## src/rtl/uart_pkg.sv

```systemverilog
// Shared types and defaults for the 8N1 UART transmitter.
// Optional even-parity bit is enabled by defining UART_TX_PARITY_EN.
package uart_pkg;

  localparam int DATA_BITS           = 8;
  localparam int CLK_FREQ_HZ_DEFAULT = 10_000_000;
  localparam int BAUD_RATE_DEFAULT   = 115_200;

  typedef enum logic [2:0] {
    IDLE,
    START,
    DATA,
    PARITY,
    STOP
  } tx_state_e;

endpackage

```

## src/rtl/uart_tx_ctrl_if.sv

```systemverilog
// Handshake and serial-line bundle between the message sequencer and the UART transmitter.
interface uart_tx_ctrl_if;
  import uart_pkg::*;

  logic                 uart_tx_send;
  logic [DATA_BITS-1:0] uart_tx_data;
  logic                 uart_tx_done;
  logic                 uart_tx_busy;
  logic                 uart_txd;

  modport master (
    output uart_tx_send, uart_tx_data,
    input  uart_tx_done, uart_tx_busy, uart_txd
  );

  modport slave (
    input  uart_tx_send, uart_tx_data,
    output uart_tx_done, uart_tx_busy, uart_txd
  );

endinterface

```

## src/rtl/uart_baud_gen.sv

```systemverilog
// Bit-period timer: bit_tick pulses for one cycle every CLKS_PER_BIT cycles,
// with the phase realigned whenever restart is asserted (frame start).
module uart_baud_gen #(
  parameter int CLKS_PER_BIT = 86
) (
  input  logic clk,
  input  logic rst_n,
  input  logic restart,
  output logic bit_tick
);

  localparam int CW = (CLKS_PER_BIT > 1) ? $clog2(CLKS_PER_BIT) : 1;
  localparam logic [CW-1:0] LAST = CW'(CLKS_PER_BIT - 1);

  logic [CW-1:0] cnt_q;

  // NOTE: sequential state uses non-blocking assignments so every register samples pre-edge values.
  always_ff @(posedge clk) begin
    if (!rst_n) begin
      cnt_q <= '0;
    end else if (restart || (cnt_q == LAST)) begin
      cnt_q <= '0;
    end else begin
      cnt_q <= cnt_q + CW'(1);
    end
  end

  assign bit_tick = (cnt_q == LAST);

endmodule

```

## src/rtl/uart_tx_ctrl.sv

```systemverilog
// Byte-wide asynchronous serial transmitter (8N1, LSB first, registered outputs).
// Defining UART_TX_PARITY_EN inserts one even-parity bit between data and stop.
module uart_tx_ctrl
  import uart_pkg::*;
#(
  parameter int CLK_FREQ_HZ  = CLK_FREQ_HZ_DEFAULT,
  parameter int BAUD_RATE    = BAUD_RATE_DEFAULT,
  parameter int CLKS_PER_BIT = CLK_FREQ_HZ / BAUD_RATE
) (
  input logic           clk,
  input logic           rst_n,
  uart_tx_ctrl_if.slave tx_if
);

  tx_state_e            state_q, state_d;
  logic [DATA_BITS-1:0] shift_q, shift_d;
  logic [2:0]           idx_q, idx_d;
  logic                 txd_q, txd_d;
  logic                 busy_q, busy_d;
  logic                 done_q, done_d;
  logic                 accept;
  logic                 bit_tick;
`ifdef UART_TX_PARITY_EN
  logic                 parity_q, parity_d;
`endif

  assign accept = (state_q == IDLE) && tx_if.uart_tx_send;

  uart_baud_gen #(.CLKS_PER_BIT(CLKS_PER_BIT)) u_baud_gen (
    .clk      (clk),
    .rst_n    (rst_n),
    .restart  (accept),
    .bit_tick (bit_tick)
  );

  // NOTE: every variable gets a default before the case so no path can infer a latch.
  always_comb begin
    state_d  = state_q;
    shift_d  = shift_q;
    idx_d    = idx_q;
    txd_d    = txd_q;
    busy_d   = busy_q;
    done_d   = 1'b0;
`ifdef UART_TX_PARITY_EN
    parity_d = parity_q;
`endif
    case (state_q)
      IDLE: begin
        txd_d = 1'b1;
        if (tx_if.uart_tx_send) begin
          shift_d  = tx_if.uart_tx_data;
          idx_d    = '0;
          txd_d    = 1'b0;
          busy_d   = 1'b1;
          state_d  = START;
`ifdef UART_TX_PARITY_EN
          parity_d = ^tx_if.uart_tx_data;
`endif
        end
      end
      START: begin
        if (bit_tick) begin
          state_d = DATA;
          txd_d   = shift_q[0];
        end
      end
      DATA: begin
        if (bit_tick) begin
          if (idx_q == 3'(DATA_BITS - 1)) begin
`ifdef UART_TX_PARITY_EN
            state_d = PARITY;
            txd_d   = parity_q;
`else
            state_d = STOP;
            txd_d   = 1'b1;
`endif
          end else begin
            idx_d   = idx_q + 3'd1;
            shift_d = shift_q >> 1;
            txd_d   = shift_q[1];
          end
        end
      end
`ifdef UART_TX_PARITY_EN
      PARITY: begin
        if (bit_tick) begin
          state_d = STOP;
          txd_d   = 1'b1;
        end
      end
`endif
      STOP: begin
        if (bit_tick) begin
          state_d = IDLE;
          txd_d   = 1'b1;
          busy_d  = 1'b0;
          done_d  = 1'b1;
        end
      end
      default: begin
        state_d = IDLE;
        txd_d   = 1'b1;
        busy_d  = 1'b0;
      end
    endcase
  end

  // NOTE: the shift register is reset too; it is a handful of flops, not a memory array.
  always_ff @(posedge clk) begin
    if (!rst_n) begin
      state_q  <= IDLE;
      shift_q  <= '0;
      idx_q    <= '0;
      txd_q    <= 1'b1;
      busy_q   <= 1'b0;
      done_q   <= 1'b0;
`ifdef UART_TX_PARITY_EN
      parity_q <= 1'b0;
`endif
    end else begin
      state_q  <= state_d;
      shift_q  <= shift_d;
      idx_q    <= idx_d;
      txd_q    <= txd_d;
      busy_q   <= busy_d;
      done_q   <= done_d;
`ifdef UART_TX_PARITY_EN
      parity_q <= parity_d;
`endif
    end
  end

  assign tx_if.uart_txd     = txd_q;
  assign tx_if.uart_tx_busy = busy_q;
  assign tx_if.uart_tx_done = done_q;

endmodule

```

## src/flat_wrapper.sv

```systemverilog
// flat-port wrapper written by rule: the top's interface ports become plain ports
module uart_tx_ctrl_flat import uart_pkg::*;
#(
  parameter int CLK_FREQ_HZ  = CLK_FREQ_HZ_DEFAULT,
  parameter int BAUD_RATE    = BAUD_RATE_DEFAULT,
  parameter int CLKS_PER_BIT = CLK_FREQ_HZ / BAUD_RATE
)
  (clk, rst_n, tx_if_uart_tx_send, tx_if_uart_tx_data, tx_if_uart_tx_done, tx_if_uart_tx_busy, tx_if_uart_txd);
  uart_tx_ctrl_if tx_if_i ();
  input logic clk;
  input logic rst_n;
  input wire logic [$bits(tx_if_i.uart_tx_send)-1:0] tx_if_uart_tx_send;
  input wire logic [$bits(tx_if_i.uart_tx_data)-1:0] tx_if_uart_tx_data;
  output wire logic [$bits(tx_if_i.uart_tx_done)-1:0] tx_if_uart_tx_done;
  output wire logic [$bits(tx_if_i.uart_tx_busy)-1:0] tx_if_uart_tx_busy;
  output wire logic [$bits(tx_if_i.uart_txd)-1:0] tx_if_uart_txd;
  assign tx_if_i.uart_tx_send = tx_if_uart_tx_send;
  assign tx_if_i.uart_tx_data = tx_if_uart_tx_data;
  assign tx_if_uart_tx_done = tx_if_i.uart_tx_done;
  assign tx_if_uart_tx_busy = tx_if_i.uart_tx_busy;
  assign tx_if_uart_txd = tx_if_i.uart_txd;
  uart_tx_ctrl #(.CLK_FREQ_HZ(CLK_FREQ_HZ), .BAUD_RATE(BAUD_RATE), .CLKS_PER_BIT(CLKS_PER_BIT)) u_core (.clk(clk), .rst_n(rst_n), .tx_if(tx_if_i));
endmodule
```

## config.mk

```make
export PLATFORM = ihp-sg13g2
export DESIGN_NAME = uart_tx_ctrl_flat
export DESIGN_NICKNAME = d
export VERILOG_FILES = /design/src/rtl/uart_pkg.sv /design/src/rtl/uart_tx_ctrl_if.sv /design/src/rtl/uart_baud_gen.sv /design/src/rtl/uart_tx_ctrl.sv /design/src/flat_wrapper.sv
export SDC_FILE = /design/constraint.sdc
export NUM_CORES = 1
export LEC_CHECK = 0
export ABC_AREA = 1
export BUFFER_PORTS_ARGS = -buffer_cell sg13g2_buf_2
export CAP_MARGIN = 20
export CORE_MARGIN = 20
export CORE_UTILIZATION = 58
export CTS_CLUSTER_DIAMETER = 50
export DETAILED_ROUTE_END_ITERATION = 8
export PLACE_DENSITY = 0.85
export SLEW_MARGIN = 25
export SYNTH_ARGS = -nofsm -noshare
export SYNTH_HDL_FRONTEND = slang
export SYNTH_HIERARCHICAL = 1
export SYNTH_SLANG_ARGS = --single-unit
export TNS_END_PERCENT = 100
```

## constraint.sdc

```tcl
create_clock -name clk -period 1.3 [get_ports clk]
set_input_delay 0.26 -clock clk [delete_from_list [all_inputs] [get_ports clk]]
set_output_delay 0.26 -clock clk [all_outputs]
set_load 0.02 [all_outputs]
```

# Word level (Yosys, flattened, before mapping)
# Cells that the tools add are included.
[classes]
muxes = 24
reduce_logical = 11
add_sub_neg = 2
n_bitwise = 2
n_eq_ne = 11
[op_table]
columns = ["cell", "count"]
rows = [
  ["3-bit two-way mux", 8],
  ["8-bit two-way mux", 3],
  ["8-bit case mux with 2 select lines", 1],
  ["3-bit case mux with 4 select lines", 1],
  ["1-bit two-way mux", 8],
  ["2-bit by 1-bit inequality test with 1-bit output (second input constant)", 4],
  ["7-bit by 1-bit adder with 7-bit output (second input constant)", 1],
  ["7-bit == test (second input constant)", 1],
  ["3-bit == test (second input constant)", 2],
  ["3-bit case mux with 2 select lines", 1],
  ["3-bit AND reduction", 2],
  ["5-bit AND reduction", 1],
  ["2-bit inequality test (second input constant)", 2],
  ["1-bit case mux with 4 select lines", 1],
  ["4-bit AND reduction", 1],
  ["2-bit OR reduction", 2],
  ["3-bit by 1-bit adder with 3-bit output (second input constant)", 1],
  ["3-bit by 1-bit == test with 1-bit output (second input constant)", 1],
  ["3-bit by 2-bit == test with 1-bit output (second input constant)", 1],
  ["3-bit logical NOT", 1],
  ["1-bit case mux with 3 select lines", 1],
  ["1-bit inverter", 2],
  ["2-bit AND reduction", 1],
  ["2-bit nonzero test", 1],
  ["2 further kinds", 2],
]
[totals]
input_bits = 11
out_inout_bits = 3
wordCells = 57
register_bits = 24

# Depth between registers and ports, before layout
# Gate-level depths: netlist of run 1.
[depth]
ltp_word = 4
ltp_mapped = 11
mapped_depth_nobuf = 10

# Hierarchy
# Netlist of run 1, hierarchy kept.
[by_module_without_submodules]
columns = ["module", "cells_per_inst", "area_each_um2", "seq_area_each_um2", "n_inst"]
rows = [
  ["uart_tx_ctrl", 127, 1770.9, 832.8, 1],
  ["uart_baud_gen", 41, 633.2, 342.9, 1],
]

# Worst setup path after synthesis of run 1
# OpenSTA, ideal clock, no wires.
[synth_path]
path_kind = "flip-flop to flip-flop"
startpoint = "register u_core.u_baud_gen.cnt_q[4]"
endpoint = "register u_core.shift_q[3]"
synth_period_minus_slack_ns = 0.976
required_ns = 1.177
path_stages_with_launch = 12
setup_slack_ns = 0.324
setup_ns = 0.123
t_arrival_ns = 0.854
n_path_buf = 1
path_cell_list = "dfrbpq_1 inv_1 nor3_1 nand2_1 inv_1 inv_1 nand2_1 nand2_2 buf_4 nand2_1 nand2_1 a21oi_1"
[synth_between]
elab_chain_cells = 3
[synth_rtl]
columns = ["item", "line", "text"]
rows = [
  ["start: declaration", "uart_baud_gen.sv:15", "logic [CW-1:0] cnt_q;"],
  ["start signal: assignment", "uart_baud_gen.sv:24", "cnt_q <= cnt_q + CW'(1);"],
  ["7-bit == test", "uart_baud_gen.sv:28", "assign bit_tick = (cnt_q == LAST);"],
  ["via u_core.bit_tick", "uart_tx_ctrl.sv:22", "logic bit_tick;"],
  ["2-bit by 1-bit inequality test with 1-bit output (no source line)", "n/a", ""],
  ["4-bit AND reduction (no source line)", "n/a", ""],
  ["end signal: assignment", "uart_tx_ctrl.sv:122", "shift_q <= shift_d;"],
  ["end: declaration", "uart_tx_ctrl.sv:16", "logic [DATA_BITS-1:0] shift_q, shift_d;"],
]
# The timed path passes the listed nets, and every way through them passes these cells.
# A chain may end at the register's enable or synchronous reset.

# Worst setup path in the final report of run 1
[layout_path]
startpoint = "register u_core.u_baud_gen.cnt_q[4]"
endpoint = "register u_core.shift_q[4]"
# Same word-level chain as after synthesis.

==> out/metrics.csv, run 1 <==
stage,metric,value,unit
sta,Max Slew Vio Count,0,
setup_path,CP bufs+invs,4,
finish,final instance area,2710,µm²
placement,DP Area,2650,µm²
global_route,vias in the first global route,1148,
cts,CTS max path bufs,2,
setup_path,CP peak stage delay,0.24,ns
setup_path,Top Family by Delay on Critical Path,simple AND/OR/NAND/NOR gates,
synthesis,largest area contributor in the netlist,dfrbpq_1,
floorplanning,Starting Density,62.3,%
synthesis,register bit total from synthesis,24,
setup_path,"slowest stage cell, crit path",dfrbpq_1,
setup_path,reg2reg path depth,11,
sta,Final Skew,0.00640,ns
sta,Fin. Hold Viols,0,
global_route,GRT Total Usage,5.50,%
setup_path,WP data arrival,1.22,ns
setup_path,Worst Path Required,1.38,ns
sta,post-layout min period,1.15,ns
power,pwr/cell area,852,nW/µm²
worst_hold_path,Hold Path Class,primary input to flop,
floorplanning,Die Ht,104,µm
placement,Final GP Congestion,0.487,
floorplanning,Tap Cells,0,
setup_path,crit-path max FO,8,
detailed_routing,WL Metal2,2.17,mm
detailed_routing,ANT nets after route,0,
synthesis,top-count cell post-synth,nand2_1,
detailed_routing,drt drc,0,
finish,Area growth syn-to-layout,12.6,%
sta,final setup violation count,0,
global_route,largest net degree at the start of global routing,9,
global_route,initial antenna violation count,0,
synthesis,Post-Syn Area per Cell,14.3,µm²
finish,Antenna Cells,0,
detailed_routing,Vias,1122,
setup_path,worst setup path start,u_core/u_baud_gen/cnt_q[4],
synthesis,Synth area leaders,"dfrbpq_1 49%, nand2_1 11%, a21oi_1 8.3%",
synthesis,ys flop type,dfrbpq_1,
setup_path,RR Endpoint,u_core/shift_q[4],
setup_path,element type at the critical path end,flop,
cts,CTS Root Cell,buf_2,
detailed_routing,Detailed Route Iter0 Violations,53,
floorplanning,die width,104,µm
setup_path,CP Launch Type,flop,
placement,PortBufs,13,
floorplanning,core area,3860,µm²
sta,RSZ-0062 raised after global routing,no,
detailed_routing,routed wire length,3.88,mm
finish,ratio of cells with drive above 1 in the final layout,15.7,%
cts,H-tree depth,2,
placement,hpwl dp,3.05,mm
cts,CTS buffer count,5,
synthesis,share of the synthesized area in the top cell type,48.9,%
finish,NumNets Final,223,
setup_path,Most common cell on crit path,nand2_1,
setup_path,crit path kind,flop to flop,
power,VDD IR max,0.00687,V
sta,relative slew slack,92.9,%
setup_path,crit path capture,u_core/shift_q[4],
synthesis,most common library cells after synthesis,"35 x nand2_1, 24 x dfrbpq_1, 22 x a21oi_1",
detailed_routing,Metal4 wire length,167,µm
sta,max-fanout violation count,0,
detailed_routing,drt wl/cell,18.5,µm
floorplanning,Site Rows,16,
setup_path,flop2flop setup slack,0.15,ns
run_status,status,"finished, final reports clean",
floorplanning,die area,10900,µm²
setup_path,reg2reg start,u_core/u_baud_gen/cnt_q[4],
cts,"Clk pin slew, worst setup/hold paths",0.07,ns
power,Leakage,83.5,nW
synthesis,Ys Warns,5,
synthesis,Synth Cell Area,2400,µm²
sta,Post-Route Setup TNS,0,ns
global_route,global-route wire length before repair,6.67,mm
flow_run,max-cap violations,0,
cts,"Clk Latency, worst-skew pair",0.20,ns
setup_path,critical path depth,11,
sta,Final period util,88.3,%
sta,Fmax,871,MHz
finish,Layout fillers,190,
global_route,GRT overflow,0,
synthesis,sequential-to-total area share from yosys stat,48.9,%
synthesis,Syn Inst Count,168,
detailed_routing,drt pass-1 iters,4,
sta,Slew @ Worst Pin,0.178,ns
setup_path,critical path cell sequence,inv_1 > nor3_1 > nand2_1 > inv_1 > inv_1 > nand2_1 > nand2_2 > buf_2 > nand2_1 > nand2_1 > a21oi_1,
cts,CTS tree,built,
cts,Num Clock Sinks,24,
detailed_routing,Metal3 Wirelength,1.53,mm
detailed_routing,Avg Vias per Cell,5.34,
floorplanning,Top-Level Pins,14,
synthesis,number of distinct library cells after synthesis,24,
## power breakdown
group,switching (mW),total (mW),internal (mW)
clock,0.140,0.217,0.0769
sequential,0.0809,1.31,1.23
combinational,0.491,0.779,0.288
total,0.712,2.31,1.59
## per-stage QoR
stage	total power, mW	setup WS, ns	utilization, %	std cells	hold slack [ns]
6_report	2.31	0.152	70.1	210	0.262
5_1_grt	2.47	0.00577	70.1	210	0.234
4_1_cts	2.31	0.138	69.9	209	0.250
3_5_place_dp	2.10	0.154	68.7	204	0.298
3_3_place_gp	2.05	0.187	68.7	204	0.281
2_1_floorplan	1.93	0.324	-	190	0.270
## logic make-up (layout without fill, tap and decap cells)
| kind of cell | after synthesis | after routing | synth area share, % |
|---|---|---|---|
| AO/OA/AOI/OAI | 25 | 25 | 9.43 |
| XOR/XNOR | 2 | 2 | 1.21 |
| flip-flops | 24 | 24 | 48.9 |
| AND/OR/NAND/NOR | 90 | 90 | 32.0 |
| buffers and inverters | 25 | 45 | 7.85 |
| other | 2 | 24 | 0.604 |
## worst register-to-register path: stages (launching register included)
cell and delay (ns):
dfrbpq_1 0.24, inv_1 0.05, nor3_1 0.10, nand2_1 0.08, inv_1 0.04, inv_1 0.07
nand2_1 0.06, nand2_2 0.10, buf_2 0.14, nand2_1 0.05, nand2_1 0.05, a21oi_1 0.07
## what timing repair did
item	4_1_cts	5_1_grt
hold buffers	0	0
setup buffers	0	1
setup endpoints to repair	0	8
resized for setup	0	1
## worst min path at each step
stage / to / depth (start not counted) / slack (ns) / from
6_report: u_core/state_q[0] / 3 / 0.26 / rst_n
5_1_grt: u_core/shift_q[7] / 3 / 0.23 / tx_if_uart_tx_data[7]
3_3_place_gp: u_core/u_baud_gen/cnt_q[0] / 1 / 0.28 / u_core/u_baud_gen/cnt_q[0]
4_1_cts: u_core/shift_q[2] / 3 / 0.25 / tx_if_uart_tx_data[2]
2_1_floorplan: u_core/u_baud_gen/cnt_q[0] / 1 / 0.27 / u_core/u_baud_gen/cnt_q[0]
3_5_place_dp: u_core/idx_q[1] / 2 / 0.30 / u_core/idx_q[1]
## layer usage
layer,vias up,part of all wire (%),track usage (%)
Metal5,-,0,0
Metal4,0,4.3,0.317
Metal3,38,40,7.54
Metal2,470,56,15.3
Metal1,614,-,-
## cell usage in the layout (no fill, tap or decap), types with 2 or more instances in the layout
master    Yosys  layout
nand2_1      35      35
tiehi         2      24
dfrbpq_1     24      23
a21oi_1      22      22
buf_2         0      19
inv_1        19      19
nor2_1       17      17
nand3_1       9       9
nor3_1        7       7
nand2_2       6       6
nor2b_1       5       5
buf_1         0       5
nor3_2        3       3
o21ai_1       3       3
nand2b_1      2       2
nand4_1       2       2
## final cells by class
type                       count  area, µm²  share of cell area [%]
timing repair buffer          19        163                    6.03
inverter                      21        122                    4.49
multi-input combinational    117       1030                    37.9
clock buffer                   5       45.4                    1.68
sequential                    24       1180                    43.5
tie                           24        174                    6.43
## registers in the layout, indices dropped and copies added (netlist names)
| register | cells |
|---|---|
| u_core/idx_q | 3 |
| u_core/tx_if.uart_tx_busy | 1 |
| u_core/shift_q | 8 |
| u_core/u_baud_gen/cnt_q | 7 |
| u_core/tx_if.uart_txd | 1 |
| u_core/state_q | 3 |
| u_core/tx_if.uart_tx_done | 1 |
No activity file was read; power rests on OpenSTA's default activity.
==> inputs of run 2 (changes only) <==
--- a/config.mk
+++ b/config.mk
@@ -9,13 +9,13 @@
 export BUFFER_PORTS_ARGS = -buffer_cell sg13g2_buf_2
 export CAP_MARGIN = 20
 export CORE_MARGIN = 20
-export CORE_UTILIZATION = 58
+export CORE_UTILIZATION = 60
+export CTS_BUF_LIST = sg13g2_buf_8
 export CTS_CLUSTER_DIAMETER = 50
 export DETAILED_ROUTE_END_ITERATION = 8
-export PLACE_DENSITY = 0.85
+export PLACE_DENSITY = 0.87
 export SLEW_MARGIN = 25
 export SYNTH_ARGS = -nofsm -noshare
 export SYNTH_HDL_FRONTEND = slang
-export SYNTH_HIERARCHICAL = 1
 export SYNTH_SLANG_ARGS = --single-unit
 export TNS_END_PERCENT = 100
==> out/metrics.csv, run 2 <==
stage,metric,value,unit
sta,post-layout min period,1.10,ns
floorplanning,Tap Cells,0,
synthesis,Synth area leaders,"dfrbpq_1 48%, nand2_1 8.9%, nand3_1 7.4%",
finish,final instance area,2830,µm²
sta,Max Slew Vio Count,0,
setup_path,critical path cell sequence,nor2_2 > nand2_2 > buf_1 > buf_1 > nor2b_1 > a21oi_1 > nand3_1 > nand2_1 > nor2_2,
setup_path,worst setup path start,u_core.state_q[0],
synthesis,sequential-to-total area share from yosys stat,48.0,%
synthesis,post-synthesis mux area share,0,%
sta,Fmax,911,MHz
power,VDD IR max,0.00945,V
global_route,global-route wire length before repair,6.24,mm
cts,CTS resizes,0,
synthesis,ys flop type,dfrbpq_1,
synthesis,Compound-Gate Fraction of Synth Area,5.03,%
cts,"Hold-fix buffers, CTS",0,
floorplanning,Starting Density,64.0,%
cts,H-tree depth,2,
detailed_routing,drt wl/cell,17.3,µm
setup_path,critical path depth,9,
floorplanning,Top-Level Pins,14,
placement,DP Area,2720,µm²
setup_path,flop2flop setup slack,0.20,ns
sta,Fin. Hold Viols,0,
setup_path,"slowest stage cell, crit path",dfrbpq_1,
global_route,largest net degree at the start of global routing,9,
setup_path,Top Family by Delay on Critical Path,simple AND/OR/NAND/NOR gates,
setup_path,WP data arrival,1.12,ns
setup_path,Worst Path Required,1.32,ns
synthesis,share of the synthesized area in the top cell type,48.0,%
setup_path,reg2reg start,u_core.state_q[0],
setup_path,crit path kind,flop to flop,
setup_path,CP peak stage delay,0.21,ns
synthesis,register bit total from synthesis,24,
synthesis,largest family of logic cells by synthesized area,simple AND/OR/NAND/NOR gates,
placement,Final GP Congestion,0.494,
floorplanning,Site Rows,16,
cts,"Clk pin slew, worst setup/hold paths",0.03,ns
sta,Final Skew,0.00179,ns
global_route,GRT overflow,0,
sta,max-fanout violation count,0,
worst_hold_path,Cells on Worst Hold Path,2,
cts,CTS max path bufs,2,
detailed_routing,Detailed Route Iter0 Violations,69,
finish,Area growth syn-to-layout,15.6,%
finish,final core occ,74.0,%
cts,CTS Root Cell,buf_8,
synthesis,Post-Syn Area per Cell,14.2,µm²
setup_path,CP bufs+invs,2,
cts,Num Clock Sinks,24,
synthesis,Syn Inst Count,173,
synthesis,Ys Warns,1,
cts,CTS buffer count,5,
run_status,status,"finished, final reports clean",
worst_hold_path,min-delay src,u_core.tx_if.uart_tx_busy,
setup_path,element type at the critical path end,flop,
synthesis,simple-gate share of the synthesized area,40.6,%
finish,most frequent cells in the layout,"30 x nand2_1, 25 x nor2_1, 24 x dfrbpq_1, 24 x tiehi, 20 x nand3_1",
finish,top flop regs,"u_core.shift_q: 8 flops, u_core.u_baud_gen.cnt_q: 7 flops",
power,Power Total,2.45,mW
global_route,initial antenna violation count,0,
finish,NumNets Final,228,
floorplanning,Die Ht,104,µm
cts,"Clk Latency, worst-skew pair",0.14,ns
sta,relative slew slack,88.8,%
power,Leakage,76.2,nW
global_route,GRT Total Usage,5.29,%
power,pwr/cell area,863,nW/µm²
sta,Post-Route Setup TNS,0,ns
placement,PortBufs,13,
finish,max reg flops,8,
floorplanning,die area,10800,µm²
finish,ratio of cells with drive above 1 in the final layout,19.1,%
synthesis,Synth Cell Area,2450,µm²
setup_path,reg2reg path depth,9,
cts,CTS tree,built,
sta,Slew @ Worst Pin,0.282,ns
synthesis,top-count cell post-synth,nand2_1,
synthesis,number of distinct library cells after synthesis,22,
sta,final setup violation count,0,
sta,RSZ-0062 raised after global routing,no,
global_route,vias in the first global route,1118,
synthesis,post-synthesis xor/xnor area fraction,0,%
floorplanning,core area,3830,µm²
setup_path,crit path capture,u_core.shift_q[5],
finish,"Most flops, register",u_core.shift_q,
worst_hold_path,Hold Path Class,flop to flop,
detailed_routing,drt drc,0,
placement,hpwl dp,2.91,mm
setup_path,CP Launch Type,flop,
cts,post-CTS setup buffers,0,
synthesis,largest area contributor in the netlist,dfrbpq_1,
synthesis,most common library cells after synthesis,"30 x nand2_1, 25 x nor2_1, 24 x dfrbpq_1",
finish,Antenna Cells,0,
detailed_routing,ANT nets after route,0,
detailed_routing,Vias,1132,
detailed_routing,routed wire length,3.72,mm
sta,Final period util,84.4,%
setup_path,RR Endpoint,u_core.shift_q[5],
flow_run,max-cap violations,0,
finish,Layout fillers,186,
detailed_routing,Avg Vias per Cell,5.27,
detailed_routing,drt pass-1 iters,4,
setup_path,crit-path max FO,8,
floorplanning,die width,104,µm
finish,"commonest non-fill, non-tap cell in the layout",nand2_1,
## run 2: changes by cell type after synthesis, sizes merged, moves of 2 or more
cell,previous run,this run
nand2,41,38
nor2,18,35
o21ai,3,1
a21oi,22,12
inv,21,13
nand4,2,0
buf,4,6
nand3,9,20
nor2b,5,11
## run 2: cell type report
type                            count  area (µm²)  share of cell area [%]
Tie cell                           24         174                    6.15
Clock buffer                        5         118                    4.16
Multi-Input combinational cell    129        1120                    39.5
Inverter                           13        78.0                    2.75
Sequential cell                    24        1180                    41.5
Timing Repair Buffer               20         169                    5.95
## run 2: how the worst min path moves through the flow
stage,endpoint,slack [ns]
2_1_floorplan,u_core.u_baud_gen.cnt_q[0],0.27
3_3_place_gp,u_core.tx_if.uart_tx_busy,0.29
3_5_place_dp,u_core.tx_if.uart_tx_busy,0.30
4_1_cts,u_core.shift_q[7],0.30
5_1_grt,u_core.shift_q[7],0.31
6_report,u_core.tx_if.uart_tx_busy,0.30
## run 2: stage by stage
| stage | worst slack (ns) | instances | hold slack, ns |
|---|---|---|---|
| floorplan | 0.447 | 196 | 0.273 |
| global placement | 0.262 | 210 | 0.290 |
| detailed placement | 0.224 | 210 | 0.297 |
| CTS | 0.206 | 215 | 0.301 |
| global route | 0.116 | 215 | 0.313 |
| finish | 0.203 | 215 | 0.301 |
## run 2: kinds of logic (layout without fill, tap and decap cells)
family	after synthesis	in the layout
AOI/OAI and AO/OA	13	13
DFF	24	24
buffers and inverters	19	38
other	1	24
and+or+nand+nor	116	116
## run 2: power by group
| group | internal (mW) | switching (mW) |
|---|---|---|
| Sequential | 1.22 | 0.0675 |
| Combinational | 0.285 | 0.418 |
| Clock | 0.283 | 0.171 |
| Total | 1.79 | 0.657 |
## run 2: metal layers
metal | up-vias | GRT usage [%] | routed length, µm
Metal2 | 472 | 14.8 | 2010
Metal4 | 0 | 0.0911 | 124
Metal1 | 631 | - | -
Metal3 | 29 | 7.30 | 1590
Metal5 | - | 0 | 0
## run 2: worst min-delay path, stage by stage (launching register included)
cell and delay [ns]:
dfrbpq_1 0.17, nand2_1 0.04, a21oi_1 0.05
==> inputs of run 3 (changes only) <==
--- a/config.mk
+++ b/config.mk
@@ -5,15 +5,15 @@
 export SDC_FILE = /design/constraint.sdc
 export NUM_CORES = 1
 export LEC_CHECK = 0
-export ABC_AREA = 1
+export ABC_AREA = 0
 export BUFFER_PORTS_ARGS = -buffer_cell sg13g2_buf_2
 export CAP_MARGIN = 20
 export CORE_MARGIN = 20
-export CORE_UTILIZATION = 60
+export CORE_UTILIZATION = 54
 export CTS_BUF_LIST = sg13g2_buf_8
 export CTS_CLUSTER_DIAMETER = 50
 export DETAILED_ROUTE_END_ITERATION = 8
-export PLACE_DENSITY = 0.87
+export PLACE_DENSITY = 0.83
 export SLEW_MARGIN = 25
 export SYNTH_ARGS = -nofsm -noshare
 export SYNTH_HDL_FRONTEND = slang
==> constraint.sdc (replaced) <==
create_clock -name clk -period 1 [get_ports clk]
set_input_delay 0.2 -clock clk [delete_from_list [all_inputs] [get_ports clk]]
set_output_delay 0.2 -clock clk [all_outputs]
set_load 0.02 [all_outputs]
==> out/metrics.csv, run 3 <==
stage,metric,value,unit
setup_path,reg2reg path depth,6,
synthesis,Ys Warns,1,
sta,post-layout min period,1.09,ns
finish,max reg flops,8,
global_route,Metal2 Usage GRT,15.3,%
synthesis,number of distinct library cells after synthesis,28,
detailed_routing,routed wire length,4.24,mm
synthesis,top-count cell post-synth,dfrbpq_1,
placement,hpwl dp,2.91,mm
worst_hold_path,Hold Path Class,primary input to flop,
sta,Fin. Hold Viols,0,
floorplanning,die width,106,µm
flow_run,max-cap violations,0,
detailed_routing,Avg Vias per Cell,5.53,
sta,Fmax,921,MHz
floorplanning,Site Rows,16,
finish,"commonest non-fill, non-tap cell in the layout",buf_1,
placement,Placed Instances,203,
global_route,vias in the first global route,1141,
placement,PortBufs,13,
power,Leakage,73.2,nW
global_route,Top Usage Layer GRT,Metal2,
cts,CTS buffer count,5,
setup_path,WP data arrival,1.10,ns
cts,"Hold-fix buffers, CTS",0,
run_status,failing checks,negative setup slack,
sta,Slew @ Worst Pin,0.219,ns
floorplanning,Top-Level Pins,14,
detailed_routing,drt drc,0,
finish,ratio of cells with drive above 1 in the final layout,22.8,%
synthesis,register bit total from synthesis,24,
finish,NumNets Final,230,
synthesis,sequential-to-total area share from yosys stat,49.7,%
sta,final setup violation count,15,
synthesis,ys flop type,dfrbpq_1,
placement,pre-CTS setup slack,-0.0820,ns
run_status,status,"complete, but fails checks",
sta,Final period util,109,%
cts,CTS tree,built,
setup_path,flop2flop setup slack,-0.09,ns
floorplanning,Tap Cells,0,
synthesis,post-synthesis mux area share,6.13,%
cts,H-tree depth,2,
setup_path,CP Launch Type,flop,
finish,Antenna Cells,0,
power,VDD IR max,0.00949,V
finish,"Most flops, register",u_core.shift_q,
synthesis,most common library cells after synthesis,"24 x dfrbpq_1, 15 x a21oi_1, 15 x nand2_1",
cts,CTS Root Cell,buf_8,
global_route,GRT overflow,0,
cts,"Clk Latency, worst-skew pair",0.14,ns
floorplanning,Die Ht,106,µm
synthesis,post-synthesis xor/xnor area fraction,4.90,%
setup_path,"slowest stage cell, crit path",a221oi_1,
detailed_routing,ANT nets after route,0,
sta,final setup margin,-0.0862,ns
setup_path,Worst Path Required,1.02,ns
synthesis,largest family of logic cells by synthesized area,simple AND/OR/NAND/NOR gates,
setup_path,crit-path max FO,3,
worst_hold_path,Cells on Worst Hold Path,3,
detailed_routing,Vias,1210,
synthesis,Post-Syn Area per Cell,16.4,µm²
synthesis,Syn Inst Count,144,
finish,Area growth syn-to-layout,32.3,%
setup_path,element type at the critical path end,flop,
worst_hold_path,min-delay src,tx_if_uart_tx_data[7],
finish,final core occ,78.8,%
synthesis,largest area contributor in the netlist,dfrbpq_1,
synthesis,simple-gate share of the synthesized area,23.6,%
setup_path,reg2reg start,u_core.u_baud_gen.cnt_q[6],
synthesis,Compound-Gate Fraction of Synth Area,10.5,%
worst_hold_path,Hold EP,u_core.shift_q[7],
floorplanning,Starting Density,59.5,%
placement,Final GP Congestion,0.483,
detailed_routing,drt wl/cell,19.4,µm
cts,Num Clock Sinks,24,
setup_path,RR Endpoint,u_core.state_q[2],
synthesis,Synth area leaders,"dfrbpq_1 50%, mux2_1 6.1%, a21oi_1 5.7%",
power,pwr/cell area,810,nW/µm²
setup_path,CP peak stage delay,0.22,ns
sta,relative slew slack,91.3,%
sta,Max Slew Vio Count,0,
setup_path,crit path kind,flop to flop,
cts,"Clk pin slew, worst setup/hold paths",0.03,ns
setup_path,critical path cell sequence,nor2b_2 > nand4_1 > buf_2 > a221oi_1 > nand2_1 > a21oi_2,
detailed_routing,Detailed Route Iter0 Violations,104,
sta,max-fanout violation count,0,
floorplanning,die area,11300,µm²
power,Power Total,2.54,mW
finish,Final Non-Filler Cells,219,
finish,top flop regs,"u_core.shift_q: 8 flops, u_core.u_baud_gen.cnt_q: 7 flops",
sta,Final Skew,0.00261,ns
global_route,initial antenna violation count,0,
floorplanning,core area,3980,µm²
cts,CTS max path bufs,2,
synthesis,Synth Cell Area,2370,µm²
finish,most frequent cells in the layout,"28 x buf_1, 24 x tiehi, 19 x dfrbpq_1",
global_route,GRT Total Usage,5.46,%
global_route,Metal4 GRT Util,0,%
global_route,largest net degree at the start of global routing,9,
global_route,global-route wire length before repair,6.65,mm
sta,RSZ-0062 raised after global routing,yes,
detailed_routing,drt pass-1 iters,4,
global_route,Metal3 Resource Use GR,7.57,%
synthesis,share of the synthesized area in the top cell type,49.7,%
==> run 3: area by class of cell <==
class	instances	area (µm²)
clock buffer	5	118
clock inverter	2	10.9
fill	170	844
inverter	6	34.5
multi-input combinational	106	1130
sequential	24	1180
tie	24	174
timing repair buffer	52	481
==> run 3: worst max path at each step <==
stage	startpoint	to	cells past startpoint
after floorplan	u_core.u_baud_gen.cnt_q[4]	u_core.idx_q[0]	7
after global placement	u_core.state_q[1]	u_core.shift_q[3]	6
after detailed placement	u_core.state_q[1]	u_core.idx_q[0]	6
after CTS	u_core.u_baud_gen.cnt_q[0]	u_core.state_q[1]	6
after global routing	u_core.u_baud_gen.cnt_q[6]	u_core.state_q[2]	6
final	u_core.u_baud_gen.cnt_q[6]	u_core.state_q[2]	6
==> run 3: through the flow <==
step | setup TNS, ns | instance area [µm²] | hold WS (ns)
global route | -2.34 | 3130 | 0.264
global placement | -0.331 | 2800 | 0.279
finish | -0.976 | 3130 | 0.252
floorplan | -0.786 | 2540 | 0.259
CTS | -0.580 | 2990 | 0.247
detailed placement | -0.756 | 2800 | 0.282
==> run 3: power breakdown <==
| part | switching (mW) | total (mW) | internal, mW |
|---|---|---|---|
| clock | 0.232 | 0.607 | 0.375 |
| sequential | 0.0322 | 1.45 | 1.41 |
| combinational | 0.239 | 0.485 | 0.246 |
| total | 0.503 | 2.54 | 2.03 |
==> run 3: routing by layer <==
layer	routed length [µm]	vias up
Metal3	1610	51
Metal5	0	-
Metal4	234	0
Metal2	2390	527
Metal1	-	632
==> run 3: logic make-up after synthesis <==
family / count (synthesis)
xor gates and xnor gates: 8
and+or+nand+nor: 64
muxes: 8
other: 1
AOI/OAI and AO/OA: 26
DFF: 24
buffers and inverters: 13
==> run 3: critical path: cells and delay by family (launching register included) <==
kind | cells | cell delay (ns)
AOI/OAI and AO/OA | 2 | 0.30
buffers and inverters | 1 | 0.11
DFF | 1 | 0.19
and+or+nand+nor | 3 | 0.37
==> run 3: repair_timing <==
item | in CTS | in global routing
resized for setup | 12 | 14
endpoints found under the setup margin | 13 | 22
pin swaps | 11 | 12
setup buffers | 2 | 7
cloned | 0 | 0
endpoints found under the hold margin | 0 | 0
